**src/rtl/pic_pkg.sv**
```systemverilog
// Shared encodings for the PIC bus initiator: address line meaning, control-word
// bit positions and the state encodings of the bus cycle and init sequencer.
package pic_pkg;

    localparam logic A0_CMD  = 1'b0;
    localparam logic A0_DATA = 1'b1;

    localparam logic [2:0] ICW1_IC4  = 3'd0;
    localparam logic [2:0] ICW1_SNGL = 3'd1;
    localparam logic [2:0] ICW1_TAG  = 3'd4;
    localparam logic [2:0] OCW_TAG3  = 3'd3;
    localparam logic [2:0] OCW_TAG4  = 3'd4;

    localparam int CNT_W = 8;

    typedef enum logic [2:0] {
        BUS_IDLE   = 3'd0,
        BUS_SETUP  = 3'd1,
        BUS_STROBE = 3'd2,
        BUS_HOLD   = 3'd3,
        BUS_RECOV  = 3'd4
    } bus_state_t;

    typedef enum logic [2:0] {
        S_IDLE = 3'd0,
        S_ICW1 = 3'd1,
        S_ICW2 = 3'd2,
        S_ICW3 = 3'd3,
        S_ICW4 = 3'd4,
        S_OCW1 = 3'd5,
        S_DONE = 3'd6
    } seq_state_t;

    function automatic logic [7:0] force_bit(input logic [7:0] d, input logic [2:0] pos,
                                             input logic val);
        logic [7:0] r;
        r      = d;
        r[pos] = val;
        return r;
    endfunction

endpackage

```
**src/rtl/pic_bus_cycle.sv**
```systemverilog
// One timed PIC bus cycle: SETUP, STROBE, HOLD, RECOV. Pin outputs are registered
// from the next state so they change together with the state register.
module pic_bus_cycle
    import pic_pkg::*;
#(
    parameter int SETUP_CYC = 1,
    parameter int PULSE_CYC = 2,
    parameter int RECOV_CYC = 2
) (
    input  logic       clk,
    input  logic       rst,
    input  logic       go,
    input  logic       rd,
    input  logic       a0,
    input  logic [7:0] data,
    input  logic [7:0] d_in,
    output logic       done,
    output logic       idle,
    output logic       cs_n,
    output logic       wr_n,
    output logic       rd_n,
    output logic       addr,
    output logic [7:0] d_out,
    output logic       d_oe,
    output logic [7:0] cap_data,
    output logic       cap_valid
);

    localparam logic [CNT_W-1:0] SETUP_LAST = CNT_W'(SETUP_CYC - 1);
    localparam logic [CNT_W-1:0] PULSE_LAST = CNT_W'(PULSE_CYC - 1);
    localparam logic [CNT_W-1:0] RECOV_LAST = CNT_W'(RECOV_CYC - 1);

    bus_state_t       state_r, state_s;
    logic [CNT_W-1:0] cnt_r, cnt_s;
    logic             load_s, done_s, rd_sel_s, drive_s, capture_s;
    logic             cyc_rd_r, cs_n_r, wr_n_r, rd_n_r, addr_r, d_oe_r, cap_valid_r;
    logic [7:0]       d_out_r, cap_data_r;

    // Next-state sequencing; a go on the last RECOV cycle chains straight into SETUP
    always_comb begin
        state_s = state_r;
        cnt_s   = cnt_r + {{(CNT_W-1){1'b0}}, 1'b1};
        load_s  = 1'b0;
        done_s  = 1'b0;
        case (state_r)
            BUS_IDLE: begin
                cnt_s = {CNT_W{1'b0}};
                if (go) begin
                    state_s = BUS_SETUP;
                    load_s  = 1'b1;
                end else begin
                    state_s = BUS_IDLE;
                end
            end
            BUS_SETUP: begin
                if (cnt_r == SETUP_LAST) begin
                    state_s = BUS_STROBE;
                    cnt_s   = {CNT_W{1'b0}};
                end else begin
                    state_s = BUS_SETUP;
                end
            end
            BUS_STROBE: begin
                if (cnt_r == PULSE_LAST) begin
                    state_s = BUS_HOLD;
                    cnt_s   = {CNT_W{1'b0}};
                end else begin
                    state_s = BUS_STROBE;
                end
            end
            BUS_HOLD: begin
                state_s = BUS_RECOV;
                cnt_s   = {CNT_W{1'b0}};
            end
            BUS_RECOV: begin
                if (cnt_r == RECOV_LAST) begin
                    done_s = 1'b1;
                    cnt_s  = {CNT_W{1'b0}};
                    if (go) begin
                        state_s = BUS_SETUP;
                        load_s  = 1'b1;
                    end else begin
                        state_s = BUS_IDLE;
                    end
                end else begin
                    state_s = BUS_RECOV;
                end
            end
            default: begin
                state_s = BUS_IDLE;
                cnt_s   = {CNT_W{1'b0}};
            end
        endcase
        rd_sel_s  = load_s ? rd : cyc_rd_r;
        drive_s   = (state_s == BUS_SETUP) || (state_s == BUS_STROBE) || (state_s == BUS_HOLD);
        capture_s = (state_r == BUS_STROBE) && (state_s == BUS_HOLD) && cyc_rd_r;
    end

    // State, latched cycle attributes and registered pin drivers
    always_ff @(posedge clk or posedge rst) begin
        if (rst) begin
            state_r     <= BUS_IDLE;
            cnt_r       <= {CNT_W{1'b0}};
            cyc_rd_r    <= 1'b0;
            cs_n_r      <= 1'b1;
            wr_n_r      <= 1'b1;
            rd_n_r      <= 1'b1;
            addr_r      <= 1'b0;
            d_out_r     <= 8'h00;
            d_oe_r      <= 1'b0;
            cap_data_r  <= 8'h00;
            cap_valid_r <= 1'b0;
        end else begin
            state_r <= state_s;
            cnt_r   <= cnt_s;
            if (load_s) begin
                cyc_rd_r <= rd;
                addr_r   <= a0;
                d_out_r  <= data;
            end
            cs_n_r      <= ~drive_s;
            wr_n_r      <= ~((state_s == BUS_STROBE) && !rd_sel_s);
            rd_n_r      <= ~((state_s == BUS_STROBE) && rd_sel_s);
            d_oe_r      <= drive_s && !rd_sel_s;
            cap_valid_r <= capture_s;
            if (capture_s) begin
                cap_data_r <= d_in;
            end
        end
    end

    assign done      = done_s;
    assign idle      = (state_r == BUS_IDLE);
    assign cs_n      = cs_n_r;
    assign wr_n      = wr_n_r;
    assign rd_n      = rd_n_r;
    assign addr      = addr_r;
    assign d_out     = d_out_r;
    assign d_oe      = d_oe_r;
    assign cap_data  = cap_data_r;
    assign cap_valid = cap_valid_r;

endmodule

```
**src/rtl/pic_bus_initiator.sv**
```systemverilog
// PIC bus master: runs the ICW1..ICW4 + OCW1 init sequence on start, then serves
// single OCW writes and register reads from the local controller.
module pic_bus_initiator
    import pic_pkg::*;
#(
    parameter int SETUP_CYC = 1,
    parameter int PULSE_CYC = 2,
    parameter int RECOV_CYC = 2
) (
    input  logic       clk,
    input  logic       rst,
    input  logic       start,
    input  logic [7:0] icw1,
    input  logic [7:0] icw2,
    input  logic [7:0] icw3,
    input  logic [7:0] icw4,
    input  logic [7:0] ocw1_mask,
    input  logic       req_valid,
    input  logic       req_rd,
    input  logic       req_a0,
    input  logic [7:0] req_data,
    output logic       req_ready,
    output logic       CS_n,
    output logic       WR_n,
    output logic       RD_n,
    output logic       A0,
    output logic [7:0] D_out,
    output logic       D_oe,
    input  logic [7:0] D_in,
    output logic [7:0] rd_data,
    output logic       rd_valid,
    output logic       busy,
    output logic       init_done
);

    seq_state_t seq_r, seq_s;
    logic [7:0] icw1_r, icw2_r, icw3_r, icw4_r, mask_r;
    logic       init_done_r, init_done_s, busy_r, busy_s;
    logic       bus_idle_s, bus_done_s, seq_active_s;
    logic       start_acc_s, req_acc_s, latch_s;
    logic       go_s, go_rd_s, go_a0_s;
    logic [7:0] go_data_s;

    // ICW3 only for cascade mode, ICW4 only when ICW1 asks for it
    function automatic seq_state_t next_step(input seq_state_t cur, input logic [7:0] w1);
        case (cur)
            S_ICW1:  return S_ICW2;
            S_ICW2:  return !w1[ICW1_SNGL] ? S_ICW3 : (w1[ICW1_IC4] ? S_ICW4 : S_OCW1);
            S_ICW3:  return w1[ICW1_IC4] ? S_ICW4 : S_OCW1;
            S_ICW4:  return S_OCW1;
            default: return S_OCW1;
        endcase
    endfunction

    assign seq_active_s = (seq_r == S_ICW1) || (seq_r == S_ICW2) || (seq_r == S_ICW3) ||
                          (seq_r == S_ICW4) || (seq_r == S_OCW1);
    assign req_ready    = bus_idle_s && init_done_r && !start;

    // Arbitration between init start, next init step and controller requests
    always_comb begin
        seq_s       = seq_r;
        init_done_s = init_done_r;
        latch_s     = 1'b0;
        go_s        = 1'b0;
        go_rd_s     = 1'b0;
        go_a0_s     = A0_CMD;
        go_data_s   = 8'h00;
        start_acc_s = start && bus_idle_s && !seq_active_s;
        req_acc_s   = req_valid && req_ready;
        if (start_acc_s) begin
            latch_s     = 1'b1;
            init_done_s = 1'b0;
            seq_s       = S_ICW1;
            go_s        = 1'b1;
            go_data_s   = force_bit(icw1, ICW1_TAG, 1'b1);
        end else if (bus_done_s && seq_active_s) begin
            if (seq_r == S_OCW1) begin
                seq_s       = S_DONE;
                init_done_s = 1'b1;
            end else begin
                seq_s   = next_step(seq_r, icw1_r);
                go_s    = 1'b1;
                go_a0_s = A0_DATA;
                case (seq_s)
                    S_ICW2:  go_data_s = icw2_r;
                    S_ICW3:  go_data_s = icw3_r;
                    S_ICW4:  go_data_s = icw4_r;
                    S_OCW1:  go_data_s = mask_r;
                    default: go_data_s = 8'h00;
                endcase
            end
        end else if (req_acc_s) begin
            go_s      = 1'b1;
            go_rd_s   = req_rd;
            go_a0_s   = req_a0;
            // Command-port writes keep bit4 clear so the PIC never sees a stray ICW1
            go_data_s = (req_a0 == A0_CMD) ? force_bit(req_data, OCW_TAG4, 1'b0) : req_data;
        end else begin
            go_s = 1'b0;
        end
        busy_s = (seq_s != S_IDLE && seq_s != S_DONE) || go_s || (!bus_idle_s && !bus_done_s);
    end

    // Sequencer state, latched init bytes and registered status
    always_ff @(posedge clk or posedge rst) begin
        if (rst) begin
            seq_r       <= S_IDLE;
            icw1_r      <= 8'h00;
            icw2_r      <= 8'h00;
            icw3_r      <= 8'h00;
            icw4_r      <= 8'h00;
            mask_r      <= 8'h00;
            init_done_r <= 1'b0;
            busy_r      <= 1'b0;
        end else begin
            seq_r       <= seq_s;
            init_done_r <= init_done_s;
            busy_r      <= busy_s;
            if (latch_s) begin
                icw1_r <= icw1;
                icw2_r <= icw2;
                icw3_r <= icw3;
                icw4_r <= icw4;
                mask_r <= ocw1_mask;
            end
        end
    end

    pic_bus_cycle #(
        .SETUP_CYC(SETUP_CYC),
        .PULSE_CYC(PULSE_CYC),
        .RECOV_CYC(RECOV_CYC)
    ) u_cycle (
        .clk      (clk),
        .rst      (rst),
        .go       (go_s),
        .rd       (go_rd_s),
        .a0       (go_a0_s),
        .data     (go_data_s),
        .d_in     (D_in),
        .done     (bus_done_s),
        .idle     (bus_idle_s),
        .cs_n     (CS_n),
        .wr_n     (WR_n),
        .rd_n     (RD_n),
        .addr     (A0),
        .d_out    (D_out),
        .d_oe     (D_oe),
        .cap_data (rd_data),
        .cap_valid(rd_valid)
    );

    assign busy      = busy_r;
    assign init_done = init_done_r;

endmodule

```
**config.mk**
```make
export PLATFORM = ihp-sg13g2
export DESIGN_NAME = pic_bus_initiator
export DESIGN_NICKNAME = d
export VERILOG_FILES = /design/src/rtl/pic_pkg.sv /design/src/rtl/pic_bus_cycle.sv /design/src/rtl/pic_bus_initiator.sv
export SDC_FILE = /design/constraint.sdc
export NUM_CORES = 1
export LEC_CHECK = 0
export ABC_CLOCK_PERIOD_IN_PS = 4650
export BUFFER_PORTS_ARGS = -buffer_cell sg13g2_buf_2
export CAP_MARGIN = 20
export CORE_MARGIN = 24
export CORE_UTILIZATION = 59
export DETAILED_ROUTE_END_ITERATION = 8
export PLACE_DENSITY_LB_ADDON = 0.12
export SLEW_MARGIN = 20
export SYNTH_ARGS = -nofsm -noshare
export SYNTH_HDL_FRONTEND = slang
export SYNTH_SLANG_ARGS = --single-unit
```
**constraint.sdc**
```tcl
create_clock -name clk -period 4.65 [get_ports clk]
set_clock_uncertainty 0.05 [all_clocks]
set_input_delay 0.6975 -clock clk [delete_from_list [all_inputs] [get_ports clk]]
set_output_delay 0.6975 -clock clk [all_outputs]
set_load 0.01 [all_outputs]
```
==> results.tsv, run 1 <==
metric	value	unit
cts.path.max_buffers	2	
crit_path_end_kind	flip-flop	
routed-wl-metal3	4820	um
fmaxAchievable	0.563	GHz
clock-sinks	73	
run_status	finished, violations left	
antenna_found_initial	0	
fanout_violations	1	
worstPathRequired	4.81	ns
post-route-drc-count	0	
nWellTaps	0	
antenna_violating_nets_post_route	0	
drt_first_iter_violations	120	
global_route.usage.total	7.28	%
metal4WireLength	263	um
die_x	153	um
globalRouteOverflowTotal	0	
cpPeakStageDelay	0.24	ns
report.final.hold_viol_count	0	
initial_core_utilization	60.7	%
root_cell_of_the_clock_tree	sg13g2_buf_4	
antenna_cells_inserted	0	
post-route-period-util	38.2	%
postSynth.topFlopCell	sg13g2_dfrbpq_1	
post-route-cell-area	7680	um^2
clk_transition_reported_paths	0.03	ns
worstPathArrival	1.94	ns
synth.net_count	404	
timing.final.crit_period	1.78	ns
portBuffers	85	
p_sw_share	25.0	%
power_density	313	nW/um^2
flow.area_growth_from_synthesis	18.4	%
post_cts.repair.setup_buffers	0	
finish.utilization	71.9	%
sequential_cell_area_fraction_in_the_yosys_report	55.2	%
die_area	23400	um^2
top_layer	Metal4	
synth_cell_type_count	32	
final.setup.tns	0	ns
cap_viol_max_count	0	
place_area	7250	um^2
share_seq_of_total_power	54.6	%
total_nets_final	520	
worst_path_max_delay_cell	sg13g2_dfrbpq_1	
cts_buffers	17	
post_synth_most_frequent_cells	73 x sg13g2_dfrbpq_1, 35 x sg13g2_mux2_1, 32 x sg13g2_o21ai_1	
synth_area_per_cell	19.0	um^2
cts_hold_buffers	0	
setup_viol	0	
routed_wirelength	12300	um
place_hpwl	9730	um
tritoncts_clock_tree	done	
maxSlewHeadroom	78.5	%
die_y	153	um
synth.top_cell.area_share	55.2	%
cell_types_with_the_largest_area_share_after_synthesis	sg13g2_dfrbpq_1 55%, sg13g2_mux2_1 9.8%, sg13g2_o21ai_1 4.5%	
synth_top_area_cell	sg13g2_dfrbpq_1	
post_synth_inst_count	342	
share_of_post_route_cells_with_drive_strength_above_1	23.1	%
failing_checks	fanout limit	
globalplace.congestion	0.496	
critical_path.startpoint_type	flip-flop	
power	2.40	mW
timing_max_transition_violations_final	0	
comb_power_share	27.6	%
worst_pin_slew	0.539	ns
worst-path-max-fanout	8	
netlist_area	6480	um^2
detailroute.via_count	2748	
boundaryPins	87	
power.ir.vdd_worst	3760	uV
internal_power	1.80	mW
grt_first_pass_wirelength	19100	um
synth.ff_latch_count	73	
largest_net_degree_at_the_start_of_global_routing	17	
per_cell_via_count_in_the_routed_design	5.94	
share_clk_of_total_power	17.8	%
number_of_global_route_vias_before_repair	2942	
critical_path_class	flip-flop to flip-flop	
synthMostInstantiatedCell	sg13g2_dfrbpq_1	
worstPathBufferInverterCount	3	
crit_top_cell	sg13g2_buf_1	
switching_power	599	uW
ys_warn_count	1	
row_count	27	
wire_per_inst	26.6	um
rsz0062_at_grt	no	
wl_metal2	7250	um
static-leakage-power	234	nW
level_count_of_the_clock_h_tree	4	
cp_delay_by_family_top	buffers and inverters	
crit_chain	nor3_2 > nand2_1 > nor2_2 > buf_1 > buf_1 > buf_1 > mux2_1	
detail_route.first_pass.iterations	4	
design.core.area	10700	um^2
hold_path_class	flip-flop to flip-flop	
cts_repair_resize_count	0	
clock_latency	0.33	ns
[flip-flops by register name (all words and copies together) (netlist names)]
| register | count |
|---|---|
| icw2_r | 8 |
| busy | 1 |
| u_cycle.cap_valid | 1 |
| seq_r | 3 |
| icw4_r | 8 |
| u_cycle.addr | 1 |
| u_cycle.state_r | 3 |
| u_cycle.d_out | 8 |
| init_done | 1 |
| u_cycle.cap_data | 8 |
| u_cycle.wr_n | 1 |
| u_cycle.cs_n | 1 |
| icw3_r | 8 |
| u_cycle.cnt_r | 8 |
| mask_r | 8 |
| icw1_r | 2 |
| u_cycle.rd_n | 1 |
| u_cycle.d_oe | 1 |
| u_cycle.cyc_rd_r | 1 |
[cell usage in the layout, fill, tap and decap left out]
cell / netlist / routed
sg13g2_nand3_1: 5 / 5
sg13g2_inv_1: 29 / 36
sg13g2_mux2_1: 35 / 35
sg13g2_a221oi_1: 13 / 13
sg13g2_nand2b_1: 4 / 4
sg13g2_or2_1: 2 / 2
sg13g2_a21o_1: 3 / 3
sg13g2_nor2_1: 15 / 15
sg13g2_nand4_1: 3 / 3
sg13g2_a22oi_1: 18 / 18
sg13g2_nor3_2: 1 / 1
sg13g2_a21oi_1: 9 / 9
sg13g2_nor2_2: 1 / 1
sg13g2_nand3b_1: 1 / 1
sg13g2_and4_1: 4 / 4
sg13g2_or3_1: 7 / 7
sg13g2_nor3_1: 4 / 4
sg13g2_buf_1: 8 / 32
sg13g2_buf_8: 2 / 16
sg13g2_nor2b_2: 2 / 2
sg13g2_and3_1: 2 / 2
sg13g2_nor2b_1: 25 / 25
sg13g2_and2_1: 6 / 6
sg13g2_dfrbpq_1: 73 / 73
sg13g2_buf_4: 1 / 1
sg13g2_nor4_2: 1 / 1
sg13g2_xor2_1: 5 / 5
sg13g2_xnor2_1: 4 / 4
sg13g2_o21ai_1: 32 / 32
sg13g2_buf_2: 8 / 85
sg13g2_nand2_1: 18 / 18
[worst reg2reg max path, delay by kind of cell, from the launching register on]
family        cells  stage delay (ns)
mux               1             0.20
simple gates      3             0.58
flops             1             0.24
buf+inv           3             0.59
[power by group through the flow]
stage / Combinational (mW) / Clock [mW] / Sequential [mW]
final: 0.662 / 0.427 / 1.31
after global routing: 0.732 / 0.464 / 1.34
after CTS: 0.663 / 0.435 / 1.31
after detailed placement: 0.658 / 0 / 1.32
after global placement: 0.644 / 0 / 1.31
after floorplan: 0.483 / 0 / 1.30
[metal layers]
metal   global-route usage (%)  vias to the layer above
Metal1                       -                     1484
Metal4                       0                        0
Metal3                    10.4                       36
Metal2                    19.8                     1228
Metal5                       0                        -
[kinds of logic after synthesis]
| kind of cell | Yosys count | synth area share (%) |
|---|---|---|
| AO/OA/AOI/OAI | 75 | 12.3 |
| AND/OR/NAND/NOR | 101 | 14.6 |
| buffers and inverters | 49 | 6.10 |
| multiplexers | 35 | 9.80 |
| flip-flops | 73 | 55.2 |
| XOR/XNOR | 9 | 2.02 |
[per-stage QoR]
step / std cells / hold slack (ns) / worst slack (ns)
2_1_floorplan: 342 / 0.218 / 2.42
3_3_place_gp: 439 / 0.235 / 2.60
3_5_place_dp: 439 / 0.244 / 2.57
4_1_cts: 463 / 0.254 / 2.85
5_1_grt: 463 / 0.266 / 2.69
6_report: 463 / 0.251 / 2.87
[path summary, 6_finish.rpt]
check                      slack (ns)                from           end  depth (start not counted)
hold reg to reg                  0.25           icw4_r[3]     icw4_r[3]                          2
setup / recovery                 2.87  u_cycle.state_r[1]     icw3_r[1]                          7
max in group asynchronous        3.21                 rst  u_cycle.wr_n                          5
min in group asynchronous        0.59                 rst     icw4_r[2]                          2
hold / removal                   0.25           icw4_r[3]     icw4_r[3]                          2
setup reg to reg                 2.87  u_cycle.state_r[1]     icw3_r[1]                          7
[layout make-up]
type,instances,area [um^2]
clock inverters,7,38.1
multi-input cells,220,2510
flip-flops and latches,73,3580
fillers,501,3000
repair buffers,117,1000
clock buffers,17,392
inverters,29,158
Power figures use the tool's default switching activity.
==> inputs of run 2 (changes only) <==
- ABC_CLOCK_PERIOD_IN_PS: 4650 -> 1740
- CORE_UTILIZATION: 59 -> 54
- clock period: 4.65 -> 1.74 ns (I/O delays scaled with it)
==> run 2 against run 1 <==
The flow still finishes with violations (fanout limit); largest cell class unchanged; non-clock buffer count increased by 9; cell area increased by 1.1%; combinational power rose to 2.7 times the previous value; register-to-register slack lost 2.7 ns.
==> results.tsv, run 2 (same netlist as run 1, synthesis figures left out) <==
metric	value	unit	change
final.setup.tns	0	ns	unchanged
die_x	158	um	was 153 um
reg2reg_from	u_cycle.state_r[1]		unchanged
cts_hold_buffers	0		unchanged
static-leakage-power	283	nW	was 234 nW
rsz0062_at_grt	no		unchanged
hold-path-endpoint	icw4_r[7]		was icw4_r[3]
detailedPlace.worstSlack	0.227	ns	was 2.57 ns
place_hpwl	10000	um	was 9730 um
timing.final.crit_period	1.53	ns	was 1.78 ns
failing_checks	fanout limit		unchanged
regArea	3580	um^2	unchanged
clock_latency	0.33	ns	about the same
drt_first_iter_violations	147		was 120
cts_repair_resize_count	0		unchanged
timing_max_transition_violations_final	0		unchanged
critical_path.startpoint_type	flip-flop		unchanged
cpPeakStageDelay	0.33	ns	was 0.24 ns
flow.area_growth_from_synthesis	19.8	%	was 18.4%
detailroute.via_count	2805		was 2748
initial_core_utilization	56.0	%	was 60.7%
dp.cells	448		was 439
design.core.area	11600	um^2	was 10700 um^2
worst-path-max-fanout	7		was 8
number_of_global_route_vias_before_repair	2941		was 2942
post-route-worst-setup-slack	0.214	ns	was 2.87 ns
root_cell_of_the_clock_tree	sg13g2_buf_4		unchanged
layout.cells.most_common_list	87 x sg13g2_buf_2, 73 x sg13g2_dfrbpq_1, 38 x sg13g2_buf_1		was 85 x sg13g2_buf_2, 73 x sg13g2_dfrbpq_1, 36 x sg13g2_inv_1
antenna_violating_nets_post_route	0		unchanged
setup_viol	0		unchanged
area_of_the_multi_input_gates	2510	um^2	unchanged
clk_transition_reported_paths	0.03	ns	about the same
reg2reg_slack	0.21	ns	was 2.87 ns
post_cts.repair.setup_buffers	0		unchanged
clock-sinks	73		unchanged
hold_path_class	primary input to flip-flop		was flip-flop to flip-flop
crit_chain	nor3_2 > and4_1 > a221oi_1 > buf_1 > a221oi_1 > a22oi_1		was nor3_2 > nand2_1 > nor2_2 > buf_1 > buf_1 > buf_1 > mux2_1
worst_pin_slew	0.339	ns	was 0.539 ns
hold_path_startpoint	icw4[7]		was icw4_r[3]
report.final.hold_viol_count	0		unchanged
antenna_cells_inserted	0		unchanged
critical_path_class	flip-flop to flip-flop		unchanged
power.ir.vdd_worst	6990	uV	was 3760 uV
worst_path_max_delay_cell	sg13g2_and4_1		was sg13g2_dfrbpq_1
die_area	24800	um^2	was 23400 um^2
layoutNonFillerInstCount	472		was 463
power_density	830	nW/um^2	was 313 nW/um^2
largest_net_degree_at_the_start_of_global_routing	17		unchanged
routed_wirelength	12500	um	was 12300 um
r2r_end	u_cycle.d_out[7]		was icw3_r[1]
antenna_found_initial	0		unchanged
wire_per_inst	26.5	um	was 26.6 um
row_count	28		was 27
share_of_post_route_cells_with_drive_strength_above_1	23.5	%	was 23.1%
globalplace.congestion	0.533		was 0.496
worstPathRequired	1.90	ns	was 4.81 ns
cts_buffers	17		unchanged
cp_delay_by_family_top	simple AND/OR/NAND/NOR gates		was buffers and inverters
per_cell_via_count_in_the_routed_design	5.94		about the same
nWellTaps	0		unchanged
hold_path_depth	3		was 2
cap_viol_max_count	0		unchanged
crit_path_end_kind	flip-flop		unchanged
worstPathArrival	1.68	ns	was 1.94 ns
globalRouteOverflowTotal	0		unchanged
num-fill-cells	580		was 501
tritoncts_clock_tree	done		unchanged
grt_first_pass_wirelength	19600	um	was 19100 um
fmaxAchievable	0.655	GHz	was 0.563 GHz
maxSlewHeadroom	86.5	%	was 78.5%
portBuffers	85		unchanged
hold_ws	0.0333	ns	was 0.251 ns
post-route-drc-count	0		unchanged
global_route.usage.total	7.25	%	was 7.28%
fanout_violations	1		unchanged
level_count_of_the_clock_h_tree	4		unchanged
post-route-period-util	87.7	%	was 38.2%
run_status	finished, violations left		unchanged
cts.path.max_buffers	2		unchanged
die_y	158	um	was 153 um
total_nets_final	529		was 520
reg2regPathDepth	6		was 7
crit_top_cell	sg13g2_a221oi_1		was sg13g2_buf_1
detail_route.first_pass.iterations	4		unchanged
worstPathBufferInverterCount	1		was 3
layout.cells.most_common	sg13g2_buf_2		unchanged
boundaryPins	87		unchanged
[run 2: changes by cell type in the layout (fill, tap and decap cells not counted)]
cell          before  now
sg13g2_buf_2      85   87
sg13g2_buf_8      16   17
sg13g2_inv_1      36   35
sg13g2_buf_1      32   38
sg13g2_inv_2       0    1
[run 2: metrics by stage]
step	power (mW)	util (%)	instance area, um^2
after global placement	5.28	63.3	7330
after detailed placement	5.33	63.3	7330
after floorplan	4.77	-	6480
after CTS	6.48	67.0	7760
after global routing	6.82	67.0	7760
final	6.45	67.0	7760
[run 2: per-layer routing]
metal	vias up	wire (um)	track usage (%)
Metal1	1508	-	-
Metal2	1239	7210	19.3
Metal3	58	5130	10.7
Metal4	0	190	0
Metal5	-	0	0
[run 2: worst register-to-register path, stage delays in order, from the launching register on]
cell and delay [ns]:
sg13g2_dfrbpq_1 0.24, sg13g2_nor3_2 0.20, sg13g2_and4_1 0.33, sg13g2_a221oi_1 0.16, sg13g2_buf_1 0.18, sg13g2_a221oi_1 0.15
sg13g2_a22oi_1 0.09
[run 2: worst max-delay path by stage]
stage,cells past startpoint,end,startpoint
4_1_cts,6,u_cycle.d_out[7],u_cycle.state_r[1]
6_report,6,u_cycle.d_out[7],u_cycle.state_r[1]
2_1_floorplan,9,u_cycle.d_out[5],u_cycle.state_r[2]
5_1_grt,6,u_cycle.d_out[7],u_cycle.state_r[1]
3_3_place_gp,6,u_cycle.d_out[5],u_cycle.state_r[1]
3_5_place_dp,6,u_cycle.d_out[7],u_cycle.state_r[1]
[run 2: cell type report]
class / count / area share [%]
clock inverter: 7 / 0.491
clock buffer: 17 / 5.05
sequential: 73 / 46.1
inverter: 29 / 2.06
timing repair buffer: 126 / 14.0
multi-input combinational: 220 / 32.3
[run 2: power breakdown]
group,switching (mW),internal (mW)
Clock,0.440,0.704
Sequential,0.251,3.24
Combinational,0.922,0.886
==> inputs of run 3 (changes only) <==
- ABC_AREA: not set -> 1
==> run 3 against run 2 <==
The run still ends with fanout limit unresolved; worst hold slack better by 0.022 ns; critical endpoint is now u_cycle.d_out[5]; maximum frequency up 10%; non-clock buffer count down 15; final cell count down 4.4%; largest power group unchanged; total power down 1.2%; routed wire length down 8.6%; register-to-register slack better by 0.14 ns; sequential power about the same; highest routed layer unchanged; synthesized cell count down 5.0%.
==> results.tsv, run 3 <==
metric	value	unit	change
run_status	finished, violations left		unchanged
failing_checks	fanout limit		unchanged
drt_first_iter_violations	98		was 147
global_route.usage.total	6.81	%	was 7.25%
boundaryPins	87		unchanged
crit_top_cell	sg13g2_nand3_1		was sg13g2_a221oi_1
worst-path-max-fanout	6		was 7
power.ir.vdd_worst	9680	uV	was 6990 uV
largest_net_degree_at_the_start_of_global_routing	17		unchanged
timing.final.crit_period	1.38	ns	was 1.53 ns
hold_path_class	primary input to flip-flop		unchanged
cts_repair_resize_count	0		unchanged
sequential_cell_area_fraction_in_the_yosys_report	58.7	%	was 55.2%
report.final.hold_viol_count	0		unchanged
synth_xor_xnor_area_share	0	%	was 2.02%
synthMuxAreaShare	11.9	%	was 9.80%
critical_path.startpoint_type	flip-flop		unchanged
row_count	27		was 28
netlist_area	6090	um^2	was 6480 um^2
layoutNonFillerInstCount	451		was 472
cts_hold_buffers	0		unchanged
number_of_global_route_vias_before_repair	2777		was 2941
final.setup.tns	0	ns	unchanged
cpPeakStageDelay	0.21	ns	was 0.33 ns
antenna_found_initial	0		unchanged
power_density	864	nW/um^2	was 830 nW/um^2
clock_latency	0.33	ns	about the same
die_y	154	um	was 158 um
maxSlewHeadroom	84.2	%	was 86.5%
globalRouteOverflowTotal	0		unchanged
postSynth.topFlopCell	sg13g2_dfrbpq_1		unchanged
detail_route.first_pass.iterations	4		unchanged
synth.net_count	387		was 404
flow.area_growth_from_synthesis	21.0	%	was 19.8%
rsz0062_at_grt	no		unchanged
post-route-period-util	79.4	%	was 87.7%
die_x	154	um	was 158 um
cell_types_with_the_largest_area_share_after_synthesis	sg13g2_dfrbpq_1 59%, sg13g2_mux2_1 12%, sg13g2_nand2_1 6.1%		was sg13g2_dfrbpq_1 55%, sg13g2_mux2_1 9.8%, sg13g2_o21ai_1 4.5%
hold_ws	0.0550	ns	was 0.0333 ns
post_cts.repair.setup_buffers	0		unchanged
synth.top_cell.area_share	58.7	%	was 55.2%
total_nets_final	508		was 529
synth_area_per_cell	18.8	um^2	was 19.0 um^2
worst_pin_slew	0.397	ns	was 0.339 ns
ys_warn_count	1		unchanged
synthMostInstantiatedCell	sg13g2_dfrbpq_1		unchanged
routed_wirelength	11500	um	was 12500 um
initial_core_utilization	56.3	%	was 56.0%
level_count_of_the_clock_h_tree	4		unchanged
synth.ff_latch_count	73		unchanged
crit_path_end_kind	flip-flop		unchanged
post_synth_and_or_nand_nor_area_fraction	19.3	%	was 14.6%
post_synth_most_frequent_cells	73 x sg13g2_dfrbpq_1, 51 x sg13g2_nand2_1, 40 x sg13g2_mux2_1		was 73 x sg13g2_dfrbpq_1, 35 x sg13g2_mux2_1, 32 x sg13g2_o21ai_1
synth_comb_area_leader	simple AND/OR/NAND/NOR gates		unchanged
fanout_violations	1		unchanged
portBuffers	85		unchanged
wire_per_inst	25.4	um	was 26.5 um
worstPathArrival	1.54	ns	was 1.68 ns
clk_transition_reported_paths	0.03	ns	about the same
clock-sinks	73		unchanged
post_synth_inst_count	325		was 342
antenna_violating_nets_post_route	0		unchanged
share_of_post_route_cells_with_drive_strength_above_1	28.6	%	was 23.5%
design.core.area	10800	um^2	was 11600 um^2
antenna_cells_inserted	0		unchanged
tritoncts_clock_tree	done		unchanged
layout.cells.most_common_list	91 x sg13g2_buf_2, 73 x sg13g2_dfrbpq_1, 51 x sg13g2_nand2_1		was 87 x sg13g2_buf_2, 73 x sg13g2_dfrbpq_1, 38 x sg13g2_buf_1
place_hpwl	9250	um	was 10000 um
fmaxAchievable	0.724	GHz	was 0.655 GHz
timing_max_transition_violations_final	0		unchanged
synth_cell_type_count	24		was 32
crit_chain	inv_4 > nand3_1 > nor3_2 > nand3_1 > inv_1 > buf_1 > nand2_1 > nand3_1		was nor3_2 > and4_1 > a221oi_1 > buf_1 > a221oi_1 > a22oi_1
cts.path.max_buffers	2		unchanged
synth-compound-area-share	4.75	%	was 12.3%
worstPathRequired	1.90	ns	about the same
cts_buffers	17		unchanged
nWellTaps	0		unchanged
root_cell_of_the_clock_tree	sg13g2_buf_4		unchanged
grt_first_pass_wirelength	17900	um	was 19600 um
synth_top_area_cell	sg13g2_dfrbpq_1		unchanged
die_area	23800	um^2	was 24800 um^2
per_cell_via_count_in_the_routed_design	5.70		was 5.94
setup_viol	0		unchanged
critical_path_class	flip-flop to flip-flop		unchanged
static-leakage-power	265	nW	was 283 nW
cap_viol_max_count	0		unchanged
dp.cells	427		was 448
layout.cells.most_common	sg13g2_buf_2		unchanged
worst_path_max_delay_cell	sg13g2_dfrbpq_1		was sg13g2_and4_1
detailroute.via_count	2569		was 2805
post-route-drc-count	0		unchanged
globalplace.congestion	0.538		was 0.533
==> run 3: cell count changes in the layout (fill, tap and decap cells not counted), sizes merged, moves of 5 or more <==
cell and change:
or3 -7, xor2 -5, a221oi -13, nor2b -21, o21ai -26, nand2 +43, nor2 +8, nor3 +6
nand3 +23, buf -15, inv +6, mux2 +5
==> run 3: worst paths after layout <==
check / startpoint / to / slack (ns) / cells after the start
setup / recovery: u_cycle.state_r[0] / u_cycle.d_out[5] / 0.36 / 8
hold / removal: icw1[0] / icw1_r[0] / 0.05 / 3
setup reg to reg: u_cycle.state_r[0] / u_cycle.d_out[5] / 0.36 / 8
hold reg to reg: u_cycle.cnt_r[0] / u_cycle.cnt_r[0] / 0.21 / 1
max in group asynchronous: rst / u_cycle.state_r[0] / 1.07 / 4
min in group asynchronous: rst / icw2_r[0] / 0.11 / 2
==> run 3: power by group <==
group	switching, mW	internal [mW]	total (mW)
clock network	0.438	0.703	1.14
registers	0.249	3.27	3.52
logic	0.890	0.824	1.71
==> run 3: per-layer routing <==
metal | up-vias | track usage, % | wire (um)
Metal1 | 1388 | - | -
Metal2 | 1125 | 16.6 | 5880
Metal3 | 56 | 11.2 | 5290
Metal4 | 0 | 0 | 277
Metal5 | - | 0 | 0
==> run 3: area by class of cell <==
| cell class | count | area (um^2) |
|---|---|---|
| flip-flops and latches | 73 | 3580 |
| fillers | 510 | 3450 |
| multi-input cells | 208 | 2190 |
| repair buffers | 111 | 971 |
| clock buffers | 17 | 392 |
| inverters | 35 | 210 |
| clock inverters | 7 | 38.1 |
==> run 3: stage by stage <==
| step | utilization [%] | total power [mW] | instance area [um^2] | worst slack (ns) |
|---|---|---|---|---|
| 6_report | 68.1 | 6.37 | 7380 | 0.359 |
| 5_1_grt | 68.1 | 6.75 | 7380 | 0.182 |
| 4_1_cts | 68.1 | 6.43 | 7380 | 0.342 |
| 3_5_place_dp | 64.2 | 5.28 | 6950 | 0.358 |
| 3_3_place_gp | 64.2 | 5.23 | 6950 | 0.350 |
| 2_1_floorplan | - | 4.72 | 6100 | 0.563 |
==> run 3: logic make-up (layout without fill, tap and decap cells) <==
family,Yosys count,count (layout)
DFF,73,73
buffers and inverters,44,170
muxes,40,40
AOI/OAI and AO/OA,29,29
and+or+nand+nor,139,139
==> run 3: worst max-delay path, delay by kind of cell (launching register included) <==
kind                   cells  cell delay [ns]
buffers and inverters      3             0.35
DFF                        1             0.21
and+or+nand+nor            5             0.65
